`config.mk`:
```
export PLATFORM = asap7
export DESIGN_NAME = control_fsm
export DESIGN_NICKNAME = d
export VERILOG_FILES = /design/src/rtl/cpu_pkg.sv /design/src/rtl/stack_ptr.sv /design/src/rtl/control_fsm.sv
export SDC_FILE = /design/constraint.sdc
export NUM_CORES = 1
export LEC_CHECK = 0
export ABC_AREA = 1
export BUFFER_PORTS_ARGS = -buffer_cell BUFx3_ASAP7_75t_R
export CAP_MARGIN = 30
export CELL_PAD_IN_SITES_DETAIL_PLACEMENT = 0
export CELL_PAD_IN_SITES_GLOBAL_PLACEMENT = 1
export CORE_ASPECT_RATIO = 1.4
export CORE_MARGIN = 1
export CORE_UTILIZATION = 50
export CORNER = WC
export CTS_BUF_LIST = BUFx16f_ASAP7_75t_R
export DETAILED_ROUTE_END_ITERATION = 10
export PLACE_DENSITY_LB_ADDON = 0.1
export SYNTH_ARGS = -nofsm -noshare
export SYNTH_HDL_FRONTEND = slang
export SYNTH_SLANG_ARGS = --single-unit
```
`constraint.sdc`:
```
# times in ps, capacitances in fF
create_clock -name clk -period 980 [get_ports clk]
set_input_delay 147 -clock clk [delete_from_list [all_inputs] [get_ports clk]]
set_output_delay 147 -clock clk [all_outputs]
set_load 5 [all_outputs]
```
`src/rtl/cpu_pkg.sv`:
```
// ----------------------------------------------------------------------------
// cpu_pkg
// Shared definitions for the control FSM: instruction opcodes (taken from the
// upper byte of an instruction word), FSM state encodings and a small decode
// helper.
// ----------------------------------------------------------------------------
package cpu_pkg;

    // Opcodes
    localparam logic [7:0] OP_INPUT     = 8'h01;
    localparam logic [7:0] OP_MOV       = 8'h02;
    localparam logic [7:0] OP_LOAD      = 8'h03;
    localparam logic [7:0] OP_STORE     = 8'h04;
    localparam logic [7:0] OP_PUSH      = 8'h05;
    localparam logic [7:0] OP_PULL      = 8'h06;
    localparam logic [7:0] OP_ALU_FIRST = 8'h10;
    localparam logic [7:0] OP_ALU_LAST  = 8'h15;
    localparam logic [7:0] OP_JMP       = 8'h20;
    localparam logic [7:0] OP_HALT      = 8'hFF;

    // FSM states
    localparam int unsigned STATE_W = 4;
    localparam logic [STATE_W-1:0] S_FETCH = 4'd0;
    localparam logic [STATE_W-1:0] S_IMM   = 4'd1;
    localparam logic [STATE_W-1:0] S_LD_A  = 4'd2;
    localparam logic [STATE_W-1:0] S_LD_D  = 4'd3;
    localparam logic [STATE_W-1:0] S_ST_A  = 4'd4;
    localparam logic [STATE_W-1:0] S_ST_D  = 4'd5;
    localparam logic [STATE_W-1:0] S_PUSH  = 4'd6;
    localparam logic [STATE_W-1:0] S_PULL  = 4'd7;
    localparam logic [STATE_W-1:0] S_JMP   = 4'd8;
    localparam logic [STATE_W-1:0] S_HALT  = 4'd9;

    function automatic logic is_alu_op(input logic [7:0] op);
        return (op >= OP_ALU_FIRST) && (op <= OP_ALU_LAST);
    endfunction

endpackage

```
`src/rtl/stack_ptr.sv`:
```
// ----------------------------------------------------------------------------
// stack_ptr
// Full-descending stack pointer with bound checks. The pointer addresses the
// most recently pushed word; STACK_TOP itself is never written, so an empty
// stack has sp == STACK_TOP.
//   clk, rst_n : clock, asynchronous active-low reset
//   i_push     : decrement sp (ignored when full)
//   i_pull     : increment sp (ignored when empty)
//   o_sp       : current stack pointer
//   o_full     : STACK_DEPTH words are stacked
//   o_empty    : nothing is stacked
// ----------------------------------------------------------------------------
module stack_ptr #(
    parameter int unsigned          ADDR_W      = 16,
    parameter logic [ADDR_W-1:0]    STACK_TOP   = 16'hFFFF,
    parameter int unsigned          STACK_DEPTH = 256
) (
    input  logic              clk,
    input  logic              rst_n,
    input  logic              i_push,
    input  logic              i_pull,
    output logic [ADDR_W-1:0] o_sp,
    output logic              o_full,
    output logic              o_empty
);

    logic [ADDR_W-1:0] r_sp;
    logic              w_full;
    logic              w_empty;

    // Occupancy is measured as distance below the top, modulo 2^ADDR_W.
    assign w_full  = ((STACK_TOP - r_sp) == ADDR_W'(STACK_DEPTH));
    assign w_empty = (r_sp == STACK_TOP);

    always_ff @(posedge clk or negedge rst_n) begin
        if (!rst_n) begin
            r_sp <= STACK_TOP;
        end else if (i_push && !w_full) begin
            r_sp <= r_sp - ADDR_W'(1);
        end else if (i_pull && !w_empty) begin
            r_sp <= r_sp + ADDR_W'(1);
        end
    end

    assign o_sp    = r_sp;
    assign o_full  = w_full;
    assign o_empty = w_empty;

endmodule

```
`src/rtl/control_fsm.sv`:
```
// ----------------------------------------------------------------------------
// control_fsm
// Instruction sequencer for a small accumulator-less core. Fetches 16-bit
// words from a combinational memory, drives register-file transfers and
// memory writes. Every output is a register, so each state's memory address
// is set up on the edge that enters it.
//   clk, rst_n          : clock, asynchronous active-low reset
//   mem_addr/en/we/wdata: memory request, mem_rdata returns mem[mem_addr]
//   reg_rdata           : register-file read data at reg_from
//   mov_en/reg_from/to  : one-cycle register transfer strobe and addresses
//   operand             : immediate, loaded word or ALU op code
//   pc, halted, stack_err: architectural status
// ----------------------------------------------------------------------------
module control_fsm
    import cpu_pkg::*;
#(
    parameter int unsigned       ADDR_W      = 16,
    parameter int unsigned       DATA_W      = 16,
    parameter int unsigned       RA_W        = 4,
    parameter logic [ADDR_W-1:0] STACK_TOP   = 16'hFFFF,
    parameter int unsigned       STACK_DEPTH = 256,
    parameter logic [RA_W-1:0]   IMM_SRC     = 4'hA,
    parameter logic [RA_W-1:0]   ALU_SRC     = 4'hD
) (
    input  logic              clk,
    input  logic              rst_n,
    output logic [ADDR_W-1:0] mem_addr,
    output logic              mem_en,
    output logic              mem_we,
    output logic [DATA_W-1:0] mem_wdata,
    input  logic [DATA_W-1:0] mem_rdata,
    input  logic [DATA_W-1:0] reg_rdata,
    output logic              mov_en,
    output logic [RA_W-1:0]   reg_from,
    output logic [RA_W-1:0]   reg_to,
    output logic [DATA_W-1:0] operand,
    output logic [ADDR_W-1:0] pc,
    output logic              halted,
    output logic              stack_err
);

    logic [STATE_W-1:0] r_state,    w_state_nxt;
    logic               r_push_wr,  w_push_wr_nxt;
    logic [ADDR_W-1:0]  r_pc,       w_pc_nxt;
    logic [ADDR_W-1:0]  r_ea,       w_ea_nxt;
    logic [DATA_W-1:0]  r_operand,  w_operand_nxt;
    logic [ADDR_W-1:0]  r_mem_addr, w_mem_addr_nxt;
    logic               r_mem_en,   w_mem_en_nxt;
    logic               r_mem_we,   w_mem_we_nxt;
    logic [DATA_W-1:0]  r_mem_wdata, w_mem_wdata_nxt;
    logic               r_mov_en,   w_mov_en_nxt;
    logic [RA_W-1:0]    r_reg_from, w_reg_from_nxt;
    logic [RA_W-1:0]    r_reg_to,   w_reg_to_nxt;
    logic               r_halted,   w_halted_nxt;
    logic               r_stack_err, w_stack_err_nxt;

    logic [7:0]         w_opcode;
    logic [ADDR_W-1:0]  w_pc_inc;
    logic [ADDR_W-1:0]  w_rdata_addr;
    logic               w_sp_push;
    logic               w_sp_pull;
    logic [ADDR_W-1:0]  w_sp;
    logic               w_sp_full;
    logic               w_sp_empty;

    assign w_opcode     = mem_rdata[15:8];
    assign w_pc_inc     = r_pc + ADDR_W'(1);
    assign w_rdata_addr = ADDR_W'(mem_rdata);

    stack_ptr #(
        .ADDR_W      (ADDR_W),
        .STACK_TOP   (STACK_TOP),
        .STACK_DEPTH (STACK_DEPTH)
    ) u_stack_ptr (
        .clk     (clk),
        .rst_n   (rst_n),
        .i_push  (w_sp_push),
        .i_pull  (w_sp_pull),
        .o_sp    (w_sp),
        .o_full  (w_sp_full),
        .o_empty (w_sp_empty)
    );

    always_comb begin
        w_state_nxt     = r_state;
        w_push_wr_nxt   = 1'b0;
        w_pc_nxt        = r_pc;
        w_ea_nxt        = r_ea;
        w_operand_nxt   = r_operand;
        w_mem_addr_nxt  = r_mem_addr;
        w_mem_en_nxt    = r_mem_en;
        w_mem_we_nxt    = 1'b0;
        w_mem_wdata_nxt = r_mem_wdata;
        w_mov_en_nxt    = 1'b0;
        w_reg_from_nxt  = r_reg_from;
        w_reg_to_nxt    = r_reg_to;
        w_halted_nxt    = r_halted;
        w_stack_err_nxt = r_stack_err;
        w_sp_push       = 1'b0;
        w_sp_pull       = 1'b0;

        case (r_state)
            S_FETCH: begin
                w_pc_nxt       = w_pc_inc;
                w_mem_addr_nxt = w_pc_inc;
                if (is_alu_op(w_opcode)) begin
                    w_reg_from_nxt = ALU_SRC;
                    w_reg_to_nxt   = RA_W'(mem_rdata[3:0]);
                    w_operand_nxt  = DATA_W'(mem_rdata[11:8]);
                    w_mov_en_nxt   = 1'b1;
                end else begin
                    case (w_opcode)
                        OP_INPUT: begin
                            w_reg_from_nxt = IMM_SRC;
                            w_reg_to_nxt   = RA_W'(mem_rdata[3:0]);
                            w_state_nxt    = S_IMM;
                        end
                        OP_MOV: begin
                            w_reg_from_nxt = RA_W'(mem_rdata[7:4]);
                            w_reg_to_nxt   = RA_W'(mem_rdata[3:0]);
                            w_mov_en_nxt   = 1'b1;
                        end
                        OP_LOAD: begin
                            // Destination is captured now; the opcode word is gone by LD_D.
                            w_reg_from_nxt = IMM_SRC;
                            w_reg_to_nxt   = RA_W'(mem_rdata[3:0]);
                            w_state_nxt    = S_LD_A;
                        end
                        OP_STORE: begin
                            w_reg_from_nxt = RA_W'(mem_rdata[7:4]);
                            w_state_nxt    = S_ST_A;
                        end
                        OP_PUSH: begin
                            w_reg_from_nxt = RA_W'(mem_rdata[7:4]);
                            w_state_nxt    = S_PUSH;
                        end
                        OP_PULL: begin
                            w_reg_from_nxt = IMM_SRC;
                            w_reg_to_nxt   = RA_W'(mem_rdata[3:0]);
                            w_mem_addr_nxt = w_sp;
                            w_state_nxt    = S_PULL;
                        end
                        OP_JMP: begin
                            w_state_nxt = S_JMP;
                        end
                        OP_HALT: begin
                            w_pc_nxt       = r_pc;
                            w_mem_addr_nxt = r_mem_addr;
                            w_mem_en_nxt   = 1'b0;
                            w_halted_nxt   = 1'b1;
                            w_state_nxt    = S_HALT;
                        end
                        default: ; // unknown opcode: NOP
                    endcase
                end
            end
            S_IMM: begin
                w_operand_nxt  = mem_rdata;
                w_mov_en_nxt   = 1'b1;
                w_pc_nxt       = w_pc_inc;
                w_mem_addr_nxt = w_pc_inc;
                w_state_nxt    = S_FETCH;
            end
            S_LD_A: begin
                w_ea_nxt       = w_rdata_addr;
                w_pc_nxt       = w_pc_inc;
                w_mem_addr_nxt = w_rdata_addr;
                w_state_nxt    = S_LD_D;
            end
            S_LD_D: begin
                w_operand_nxt  = mem_rdata;
                w_mov_en_nxt   = 1'b1;
                w_mem_addr_nxt = r_pc;
                w_state_nxt    = S_FETCH;
            end
            S_ST_A: begin
                // reg_from has been stable since FETCH, so reg_rdata is valid here.
                w_ea_nxt        = w_rdata_addr;
                w_pc_nxt        = w_pc_inc;
                w_mem_addr_nxt  = w_rdata_addr;
                w_mem_wdata_nxt = reg_rdata;
                w_mem_we_nxt    = 1'b1;
                w_state_nxt     = S_ST_D;
            end
            S_ST_D: begin
                w_mem_addr_nxt = r_pc;
                w_state_nxt    = S_FETCH;
            end
            S_PUSH: begin
                // Two phases: capture reg_rdata and address, then the write cycle.
                if (r_push_wr) begin
                    w_mem_addr_nxt = r_pc;
                    w_state_nxt    = S_FETCH;
                end else if (w_sp_full) begin
                    w_stack_err_nxt = 1'b1;
                    w_mem_addr_nxt  = r_pc;
                    w_state_nxt     = S_FETCH;
                end else begin
                    w_sp_push       = 1'b1;
                    w_mem_addr_nxt  = w_sp - ADDR_W'(1);
                    w_mem_wdata_nxt = reg_rdata;
                    w_mem_we_nxt    = 1'b1;
                    w_push_wr_nxt   = 1'b1;
                end
            end
            S_PULL: begin
                if (w_sp_empty) begin
                    w_stack_err_nxt = 1'b1;
                end else begin
                    w_operand_nxt = mem_rdata;
                    w_mov_en_nxt  = 1'b1;
                    w_sp_pull     = 1'b1;
                end
                w_mem_addr_nxt = r_pc;
                w_state_nxt    = S_FETCH;
            end
            S_JMP: begin
                w_pc_nxt       = w_rdata_addr;
                w_mem_addr_nxt = w_rdata_addr;
                w_state_nxt    = S_FETCH;
            end
            S_HALT: ; // parked until reset
            default: begin
                w_mem_addr_nxt = r_pc;
                w_state_nxt    = S_FETCH;
            end
        endcase
    end

    always_ff @(posedge clk or negedge rst_n) begin
        if (!rst_n) begin
            r_state     <= S_FETCH;
            r_push_wr   <= 1'b0;
            r_pc        <= '0;
            r_ea        <= '0;
            r_operand   <= '0;
            r_mem_addr  <= '0;
            r_mem_en    <= 1'b1;
            r_mem_we    <= 1'b0;
            r_mem_wdata <= '0;
            r_mov_en    <= 1'b0;
            r_reg_from  <= '0;
            r_reg_to    <= '0;
            r_halted    <= 1'b0;
            r_stack_err <= 1'b0;
        end else begin
            r_state     <= w_state_nxt;
            r_push_wr   <= w_push_wr_nxt;
            r_pc        <= w_pc_nxt;
            r_ea        <= w_ea_nxt;
            r_operand   <= w_operand_nxt;
            r_mem_addr  <= w_mem_addr_nxt;
            r_mem_en    <= w_mem_en_nxt;
            r_mem_we    <= w_mem_we_nxt;
            r_mem_wdata <= w_mem_wdata_nxt;
            r_mov_en    <= w_mov_en_nxt;
            r_reg_from  <= w_reg_from_nxt;
            r_reg_to    <= w_reg_to_nxt;
            r_halted    <= w_halted_nxt;
            r_stack_err <= w_stack_err_nxt;
        end
    end

    assign mem_addr  = r_mem_addr;
    assign mem_en    = r_mem_en;
    assign mem_we    = r_mem_we;
    assign mem_wdata = r_mem_wdata;
    assign mov_en    = r_mov_en;
    assign reg_from  = r_reg_from;
    assign reg_to    = r_reg_to;
    assign operand   = r_operand;
    assign pc        = r_pc;
    assign halted    = r_halted;
    assign stack_err = r_stack_err;

endmodule

```
==> key figures, run 1 <==
Run status
  – Outcome: finished, final reports clean

Drt
  – Antenna Violating Nets Remaining: 0
  – Vias/cell: 6.53
  – M4 wire length: about 170 microns
  – Routed WL: 2430 microns
  – Via count: approximately 7,600
  – DR WL M3: 1270 microns
  – Initial DRC Count: 79
  – Routed length per instance: 2.08 microns
  – Pre-antenna DRT Iters: 3
  – M2 wire length: 915 microns
  – Drc violations: 0

Synth
  – Area contributors post-synth: DFFASRHQNx1 (35%), NOR2x1 (9.9%), NAND2x1 (7.5%), OAI21x1 (7.4%), AO21x1 (6.7%)
  – Synthesized cell area: 107 sq um
  – Post-synth top area share: 0.348
  – Mapped Avg Cell Area: 0.125 sq um
  – Yosys cell types: 34
  – Ys flop type: DFFASRHQNx1
  – Register area share after synthesis: 0.348
  – Syn Inst Count: 856
  – Synth area leader: DFFASRHQNx1
  – Yosys warns: 1
  – Flops & latches, synth: 98
  – Async S/R FF share, synth: 1.00

Critical path
  – CP max stage delay: ~120 ps
  – Critical Path Start Type: register
  – CP cell instances: NAND2x2 -> INVx1 -> NAND2x2 -> INVx2 -> OAI21x1 -> NOR2x1 -> NOR2x2 -> INVx1 -> AO21x1 -> OAI22x1
  – Worst Setup Path Type: reg -> reg
  – Internal reg-to-reg setup slack: 251 ps
  – Critical path required time: 1006 ps
  – WP buf/inv: 3
  – CP delay by family, top: simple AND/OR/NAND/NOR gates
  – CP Capture Type: register
  – Crit path DAT: 756 ps
  – Crit Path Max Fanout: 22
  – CP max stage cell: DFFASRHQNx1

Global route
  – GR Util All Layers: 0.109
  – GRT overflow: 0
  – Largest net degree at the start of global routing: 60
  – First-pass GRT wire length: approximately 3700 microns
  – Vias in the first global route: 6,955

Cells and area
  – Final Cell Area: 124 sq um
  – Fill cell count: 1,274
  – Area growth, synth to finish: 16.7%
  – N_diodes: 0
  – Layout cell share with drive strength beyond 1: 0.230
  – Nets: 1,073
  – Most frequent cells in the layout: INVx1 (132), NOR2x1 (121), BUFx3 (109)
  – Most common cell after layout, fill and taps aside: INVx1

CTS
  – CTS clk-pin slew, worst paths: 17 ps
  – Post-cts resize count: 0
  – Htree depth: 3
  – Latest clock arrival within the worst-skew pair: ~69 ps
  – Max clock buf depth: 2
  – Cts bufs inserted: 9
  – CTS root buffer: BUFx16f
  – CTS tree: done
  – # Post-CTS Setup Buffers: 0
  – TritonCTS sink count: 98
  – Hold bufs inserted after CTS: 0

Timing
  – Worst Max-Slew Pin Slew: 235 ps
  – Min Tclk post-route: ~730 ps
  – # setup viols final: 0
  – Final Hold Fails: 0
  – Max frequency: 1370 MHz
  – Clk_skew: 7.42 ps
  – Slew margin rel.: 0.265
  – Min Hold Slack: 81.0 ps
  – Fin Setup TNS: 0 ps
  – Fin crit share: 0.744
  – Unrepaired setup endpoints after global routing: false
  – Slew Limit Fails: 0
  – PnR worst setup slack: between 200 and 300 ps

Floorplanning
  – IO Pins: ~110
  – Core Footprint: roughly 210 sq um
  – Width of the die: between 10 and 15 microns
  – Starting Density: 0.509
  – Height of the die: 19.3 microns
  – Die area: 276 sq um
  – Row cnt: 63

Pwr
  – Peak supply drop: 2.02 mV
  – LEAKAGE: about 1.3 uW
  – Cell Pwr Density: 4720 nW/um^2

Placed design
  – PortBufs: 110
  – Worst slack, placed: 263 ps
  – GP Congestion: 0.587
  – Placed Area: 121 sq um
  – Hpwl dp: 1910 microns

Min path
  – Worst hold path class: reg -> reg

Run
  – Max-Cap Viols: 0
==> worst reg2reg max path, stage delays in order (launching register included) <==
cell and delay, ps:
DFFASRHQNx1 119, NAND2x2 51, INVx1 35, NAND2x2 58, INVx2 74, OAI21x1 38, NOR2x1 36, NOR2x2 91
INVx1 107, AO21x1 57, OAI22x1 22
==> logic make-up after synthesis <==
group | share of synthesized area
compound gates | 0.242
xor+xnor | 0.0286
buf+inv | 0.0924
flops | 0.348
other cells | 0.000410
simple gates | 0.288
==> path summary, 6_finish.rpt <==
path,startpoint,endpoint,cells past startpoint
min in group asynchronous,rst_n,mem_wdata[11]$_DFFE_PN0P_,1
min reg2reg,reg_to[1]$_DFFE_PN0P_,reg_to[1]$_DFFE_PN0P_,1
max reg2reg,r_state[3]$_DFFE_PN0P_,pc[8]$_DFFE_PN0P_,10
max,r_state[3]$_DFFE_PN0P_,pc[8]$_DFFE_PN0P_,10
min,reg_to[1]$_DFFE_PN0P_,reg_to[1]$_DFFE_PN0P_,1
max in group asynchronous,rst_n,u_stack_ptr.o_sp[3]$_DFFE_PN1P_,2
==> state kept, by name, summed over array words and instances (netlist names) <==
signal / cells
stack_err: 1
reg_from: 4
pc: 16
halted: 1
mov_en: 1
mem_we: 1
operand: 16
r_state: 4
mem_en: 1
r_push_wr: 1
reg_to: 4
mem_addr: 16
u_stack_ptr.o_sp: 16
mem_wdata: 16
==> area by class of cell <==
| class | count | area [sq um] | area share |
|---|---|---|---|
| inverter | 136 | 6.04 | 0.0485 |
| tie | 98 | 4.29 | 0.0344 |
| tap | 126 | 3.67 | 0.0295 |
| sequential | 98 | 37.1 | 0.298 |
| clock buffer | 9 | 2.89 | 0.0232 |
| timing repair buffer | 119 | 10.4 | 0.0836 |
| clock inverter | 6 | 0.423 | 0.00340 |
| multi-input combinational | 577 | 59.6 | 0.479 |
==> cell usage after synthesis, types with 9 or more instances <==
library cell    n
INVx1         131
NOR2x1        121
DFFASRHQNx1    98
NAND2x1        92
AO21x1         82
OAI21x1        68
AOI21x1        42
AND2x2         37
BUFx2          28
OA21x2         20
XOR2x2         17
AND3x1         16
NAND3x1        16
OAI22x1        10
BUFx3           9
NAND2x2         9
NOR3x1          9
==> layer usage <==
metal / share of wire / global-route usage
M2: 0.38 / 0.242
M7: 0 / 0
M4: 0.070 / 0.0207
M6: 0 / 0
M5: 0.028 / 0.0288
M3: 0.52 / 0.236
==> metrics by stage <==
step	util	instances	power [uW]
after floorplan	-	953	425
after global placement	0.578	1153	502
after detailed placement	0.578	1154	503
after CTS	0.594	1169	591
after global routing	0.594	1169	609
final	0.594	1169	588
==> where the power goes <==
group	internal, uW	switching [uW]	total, uW
registers	137	32.5	170
logic	133	195	330
clock network	51.0	36.9	88.0
total	322	265	588
Power figures use the tool's default switching activity.
==> run 2, diff against run 1 <==
--- a/config.mk
+++ b/config.mk
@@ -12,7 +12,7 @@
 export CELL_PAD_IN_SITES_GLOBAL_PLACEMENT = 1
 export CORE_ASPECT_RATIO = 1.4
 export CORE_MARGIN = 1
-export CORE_UTILIZATION = 50
+export CORE_UTILIZATION = 46
 export CORNER = WC
 export CTS_BUF_LIST = BUFx16f_ASAP7_75t_R
 export DETAILED_ROUTE_END_ITERATION = 10
==> constraint.sdc (replaced) <==
# times in ps, capacitances in fF
create_clock -name clk -period 746 [get_ports clk]
set_input_delay 111.9 -clock clk [delete_from_list [all_inputs] [get_ports clk]]
set_output_delay 111.9 -clock clk [all_outputs]
set_load 5 [all_outputs]
==> run 2 against run 1 <==
Via count rose by 2.5%; worst setup slack got worse by 110 ps; critical path type unchanged; core utilization fell by 4.5 points; largest power group unchanged; critical endpoint is now operand[4]$_DFFE_PN0P_; sequential cell count did not move; maximum frequency rose by 20%; count of clock-buffer cells in the layout did not move; clock skew fell by 0.92 ps.
==> key figures, run 2 (synthesis results as in run 1) <==
Timing
  – PnR worst setup slack: 137 ps
  – Clk_skew: 6.49 ps
  – Max frequency: 1640 MHz
  – Final Hold Fails: 0
  – Worst Max-Slew Pin Slew: about 230 ps
  – Unrepaired setup endpoints after global routing: false
  – Fin crit share: 0.817
  – Slew Limit Fails: 0
  – # setup viols final: 0
  – Min Tclk post-route: 609 ps
  – Fin Setup TNS: 0 ps
  – Slew margin rel.: 0.272

Cells and area
  – Non-filler instance count after layout: ~1,200
  – N_diodes: 0
  – Area growth, synth to finish: 17.6%
  – Most frequent cells in the layout: INVx1 (132), NOR2x1 (121), BUFx3 (112)
  – Nets: between 1,000 and 1,500
  – Layout cell share with drive strength beyond 1: 0.235
  – Final Core Density: 0.550
  – Most common cell after layout, fill and taps aside: INVx1

Floorplanning
  – Die area: 298 sq um
  – Starting Density: 0.468
  – Core Footprint: 228 sq um
  – Row cnt: 66
  – Height of the die: 20.0 microns
  – Width of the die: around 15 microns
  – IO Pins: 111

CTS
  – CTS root buffer: BUFx16f
  – Cts bufs inserted: 9
  – Latest clock arrival within the worst-skew pair: ~70 ps
  – TritonCTS sink count: 98
  – # Post-CTS Setup Buffers: 0
  – Hold bufs inserted after CTS: 0
  – Post-cts resize count: 0
  – Max clock buf depth: 2
  – Htree depth: 3
  – CTS tree: done
  – CTS clk-pin slew, worst paths: 18 ps

Critical path
  – Most used cell, CP: NAND2x2
  – Reg-to-reg critical path startpoint: u_stack_ptr.o_sp[0]$_DFFE_PN1P_
  – Reg2reg end: operand[4]$_DFFE_PN0P_
  – Cells on worst reg2reg path: 10
  – CP delay by family, top: simple AND/OR/NAND/NOR gates
  – Worst Setup Path Type: reg -> reg
  – WP buf/inv: 1
  – Internal reg-to-reg setup slack: approximately 140 ps
  – CP Capture Type: register
  – CP max stage delay: 130 ps
  – CP max stage cell: DFFASRHQNx1
  – Critical Path Start Type: register
  – Critical path required time: 804 ps
  – CP cell instances: NOR2x2 -> NAND2x2 -> NOR2x2 -> NAND2x2 -> NOR2x2 -> NAND2x2 -> NAND2x2 -> AOI21x1 -> BUFx2 -> OAI21x1
  – Crit Path Max Fanout: 12
  – Crit path DAT: around 670 ps

Drt
  – Pre-antenna DRT Iters: 4
  – Initial DRC Count: 123
  – Vias/cell: 6.62
  – Drc violations: 0
  – Via count: 7,820
  – Routed length per instance: between 2 and 2.5 microns
  – Antenna Violating Nets Remaining: 0
  – Routed WL: 2600 microns

Min path
  – Worst hold path class: in -> reg
  – HP Start: reg_rdata[12]
  – Hold-critical path endpoint: mem_wdata[12]$_DFFE_PN0P_
  – Hold Crit Depth: 2

Global route
  – Vias in the first global route: 7,088
  – Gr busiest metal: M3
  – M2 GRT Util: 0.231
  – GR Util All Layers: 0.107
  – M3 Usage GRT: 0.239
  – GRT overflow: 0
  – First-pass GRT wire length: 3970 microns
  – GR Util M4: 0.0214
  – Largest net degree at the start of global routing: 49

Placed design
  – Worst slack, placed: around 140 ps
  – GP Congestion: 0.586
  – Hpwl dp: 2040 microns
  – Dpl cells: between 1,000 and 1,500
  – PortBufs: 110

Pwr
  – Cell Pwr Density: ~6200 nW/um^2
  – LEAKAGE: 1.36 uW
  – Peak supply drop: 1.77 mV

Run
  – Max-Cap Viols: 0

Run status
  – Outcome: finished, final reports clean
-- run 2: cell types whose count changed in the layout (fill, tap and decap cells not counted), sizes merged --
| cell | change |
|---|---|
| CKINVDC | +1 |
| BUF | +5 |
-- run 2: layout make-up --
class	count	area, sq um
repair buffers	124	10.8
tie cells	98	4.29
multi-input cells	577	59.6
well taps	132	3.85
inverters	136	6.04
clock inverters	7	0.758
clock buffers	9	2.89
flip-flops and latches	98	37.1
fillers	1386	103
-- run 2: how the worst max path moves through the flow --
stage | from | end | slack (ps) | cells past startpoint
floorplan | r_state[1]$_DFFE_PN0P_ | pc[4]$_DFFE_PN0P_ | 254 | 11
global placement | u_stack_ptr.o_sp[0]$_DFFE_PN1P_ | operand[14]$_DFFE_PN0P_ | 139 | 10
detailed placement | u_stack_ptr.o_sp[0]$_DFFE_PN1P_ | operand[14]$_DFFE_PN0P_ | 138 | 10
CTS | u_stack_ptr.o_sp[0]$_DFFE_PN1P_ | operand[7]$_DFFE_PN0P_ | 136 | 10
global route | u_stack_ptr.o_sp[0]$_DFFE_PN1P_ | operand[14]$_DFFE_PN0P_ | 112 | 10
finish | u_stack_ptr.o_sp[0]$_DFFE_PN1P_ | operand[4]$_DFFE_PN0P_ | 137 | 10
-- run 2: where the power goes --
group | internal [uW] | switching [uW] | total (uW)
Combinational | 176 | 262 | 439
Clock | 68.0 | 51.9 | 120
Sequential | 180 | 44.1 | 225
Total | 424 | 358 | 783
-- run 2: per-layer routing --
layer	vias up	wire length [microns]
M1	2980	-
M2	4423	959
M3	352	1400
M4	65	169
M5	0	68
M6	0	0
M7	-	0
-- run 2: per-stage QoR --
step / hold slack (ps) / cell area (sq um) / total power (uW)
after CTS: 67.9 / 125 / 788
after global placement: 82.2 / 122 / 666
after detailed placement: 81.8 / 122 / 668
after global routing: 68.5 / 125 / 812
after floorplan: 69.1 / 111 / 557
final: 71.2 / 125 / 783
==> run 3, diff against run 2 <==
--- a/config.mk
+++ b/config.mk
@@ -12,7 +12,7 @@
 export CELL_PAD_IN_SITES_GLOBAL_PLACEMENT = 1
 export CORE_ASPECT_RATIO = 1.4
 export CORE_MARGIN = 1
-export CORE_UTILIZATION = 46
+export CORE_UTILIZATION = 42
 export CORNER = WC
 export CTS_BUF_LIST = BUFx16f_ASAP7_75t_R
 export DETAILED_ROUTE_END_ITERATION = 10
==> constraint.sdc (replaced) <==
# times in ps, capacitances in fF
create_clock -name clk -period 490 [get_ports clk]
set_input_delay 73.5 -clock clk [delete_from_list [all_inputs] [get_ports clk]]
set_output_delay 73.5 -clock clk [all_outputs]
set_load 5 [all_outputs]
==> run 3 against run 2 <==
Sequential power is 45% higher; cell area is 5.1% higher; non-clock buffer count is 71 higher; worst setup slack worse by 120 ps; sequential share of layout area is 1.4 points lower; critical path depth stayed put; count of clock-buffer cells in the layout stayed put; largest power group unchanged.
==> key figures, run 3 (synthesis results as in run 1) <==
CTS
  – CTS tree: done
  – TritonCTS sink count: 98
  – Max clock buf depth: 2
  – CTS root buffer: BUFx16f
  – CTS clk-pin slew, worst paths: 18 ps
  – Latest clock arrival within the worst-skew pair: 69 ps
  – Cts bufs inserted: 9
  – Htree depth: 3

Timing
  – Fin Setup TNS: 0 ps
  – # setup viols final: 0
  – Fin crit share: 0.975
  – Final Hold Fails: 0
  – Min Tclk post-route: 478 ps
  – Unrepaired setup endpoints after global routing: true
  – Slew margin rel.: 0.325
  – Slew Limit Fails: 0
  – Clk_skew: 6.75 ps
  – Worst Max-Slew Pin Slew: approximately 220 ps
  – Max frequency: 2090 MHz

Critical path
  – Worst Setup Path Type: reg -> reg
  – CP max stage cell: DFFASRHQNx1
  – CP cell instances: BUFx2 -> NOR2x1 -> AND2x2 -> INVx2 -> NAND2x2 -> NOR2x2 -> NOR2x2 -> BUFx10 -> OA21x2 -> AO21x1
  – Cells on worst reg2reg path: 10
  – Most used cell, CP: NOR2x2
  – Reg-to-reg critical path startpoint: r_state[3]$_DFFE_PN0P_
  – Crit Path Max Fanout: 21
  – Crit path DAT: 513 ps
  – CP max stage delay: around 100 ps
  – Critical path required time: roughly 520 ps
  – CP Capture Type: register
  – Critical Path Start Type: register
  – Reg2reg end: pc[14]$_DFFE_PN0P_
  – Internal reg-to-reg setup slack: 12 ps

Run
  – Max-Cap Viols: 0

Cells and area
  – Most frequent cells in the layout: INVx1 (126), NOR2x1 (120), BUFx3 (118)
  – Non-filler instance count after layout: 1,257
  – Layout cell share with drive strength beyond 1: 0.289
  – Most common cell after layout, fill and taps aside: INVx1
  – Nets: 1,149
  – Fill cell count: 1,535
  – Area growth, synth to finish: 23.5%
  – N_diodes: 0

Pwr
  – Cell Pwr Density: 9210 nW/um^2
  – Peak supply drop: 2.68 mV
  – LEAKAGE: about 1.5 uW

Min path
  – Hold-critical path endpoint: mem_wdata[14]$_DFFE_PN0P_
  – Hold Crit Depth: 2
  – HP Start: reg_rdata[14]
  – Worst hold path class: in -> reg

Floorplanning
  – Width of the die: 15.5 microns
  – Die area: 322 sq um
  – IO Pins: about 110
  – Row cnt: between 60 and 70
  – Height of the die: roughly 21 microns
  – Starting Density: 0.427
  – Core Footprint: 249 sq um

Drt
  – Antenna Violating Nets Remaining: 0
  – Pre-antenna DRT Iters: 3
  – Via count: 8,046
  – Vias/cell: 6.40
  – DR WL M3: roughly 1400 microns
  – Routed WL: between 2000 and 3000 microns
  – M2 wire length: 1000 microns
  – M4 wire length: roughly 180 microns
  – Top layer used by detailed routing: M5
  – Initial DRC Count: roughly 150
  – Routed length per instance: 2.16 microns
  – Drc violations: 0

Global route
  – GR Util All Layers: 0.104
  – First-pass GRT wire length: 4170 microns
  – GRT overflow: 0
  – Vias in the first global route: 7,508
  – Largest net degree at the start of global routing: 50

Placed design
  – GP Congestion: 0.592
  – PortBufs: 110
  – Hpwl dp: roughly 2200 microns
  – Dpl cells: 1,235

Run status
  – Outcome: finished, final reports clean
==> run 3: layer usage <==
| layer | vias up | global-route usage |
|---|---|---|
| M3 | 369 | 0.231 |
| M2 | 4480 | 0.223 |
| M4 | 76 | 0.0224 |
| M7 | - | 0 |
| M5 | 0 | 0.0261 |
| M1 | 3121 | - |
| M6 | 0 | 0 |
==> run 3: critical path, delay by kind of cell, from the launching register on <==
family / cells / cell delay, ps
flip-flops: 1 / 103
AO/OA/AOI/OAI: 2 / 65
buffers and inverters: 3 / 120
AND/OR/NAND/NOR: 5 / 148
==> run 3: layout make-up <==
class                      instances  area [sq um]  share of cell area
clock buffer                       9          2.89              0.0219
clock inverter                     6         0.714             0.00542
inverter                         136          6.11              0.0464
multi-input combinational        577          59.6               0.453
sequential                        98          37.1               0.282
tap                              138          4.02              0.0305
tie                               98          4.29              0.0325
timing repair buffer             195          16.9               0.128
==> run 3: through the flow <==
stage           util  cell area, sq um  worst slack [ps]  hold WS [ps]  total power (uW)
2_1_floorplan      -               111             -1.60          30.7               848
3_3_place_gp   0.510               127              14.3          82.2              1030
3_5_place_dp   0.510               127              9.13          81.9              1040
4_1_cts        0.525               131              5.81          32.6              1220
5_1_grt        0.528               132            -0.882          31.6              1260
6_report       0.528               132              12.1          34.8              1210
==> run 3: power by group <==
part,switching (uW),total (uW),internal [uW]
clock,77.1,181,103
combinational,420,706,285
sequential,52.0,327,275
==> run 3: what timing repair did <==
action                                  CTS  global route
hold buffers                              0             0
gates resized for setup                   0            10
setup buffers                             0             7
endpoints found under the setup margin    0            48
==> run 3: how the worst max path moves through the flow <==
stage	endpoint	slack, ps	from	depth (start not counted)
floorplan	pc[4]$_DFFE_PN0P_	-2	r_state[1]$_DFFE_PN0P_	11
global placement	pc[4]$_DFFE_PN0P_	14	r_state[3]$_DFFE_PN0P_	10
detailed placement	pc[4]$_DFFE_PN0P_	9	r_state[2]$_DFFE_PN0P_	10
CTS	pc[11]$_DFFE_PN0P_	6	r_state[2]$_DFFE_PN0P_	10
global route	mem_addr[13]$_DFFE_PN0P_	-0.9	r_state[1]$_DFFE_PN0P_	10
finish	pc[14]$_DFFE_PN0P_	12	r_state[3]$_DFFE_PN0P_	10
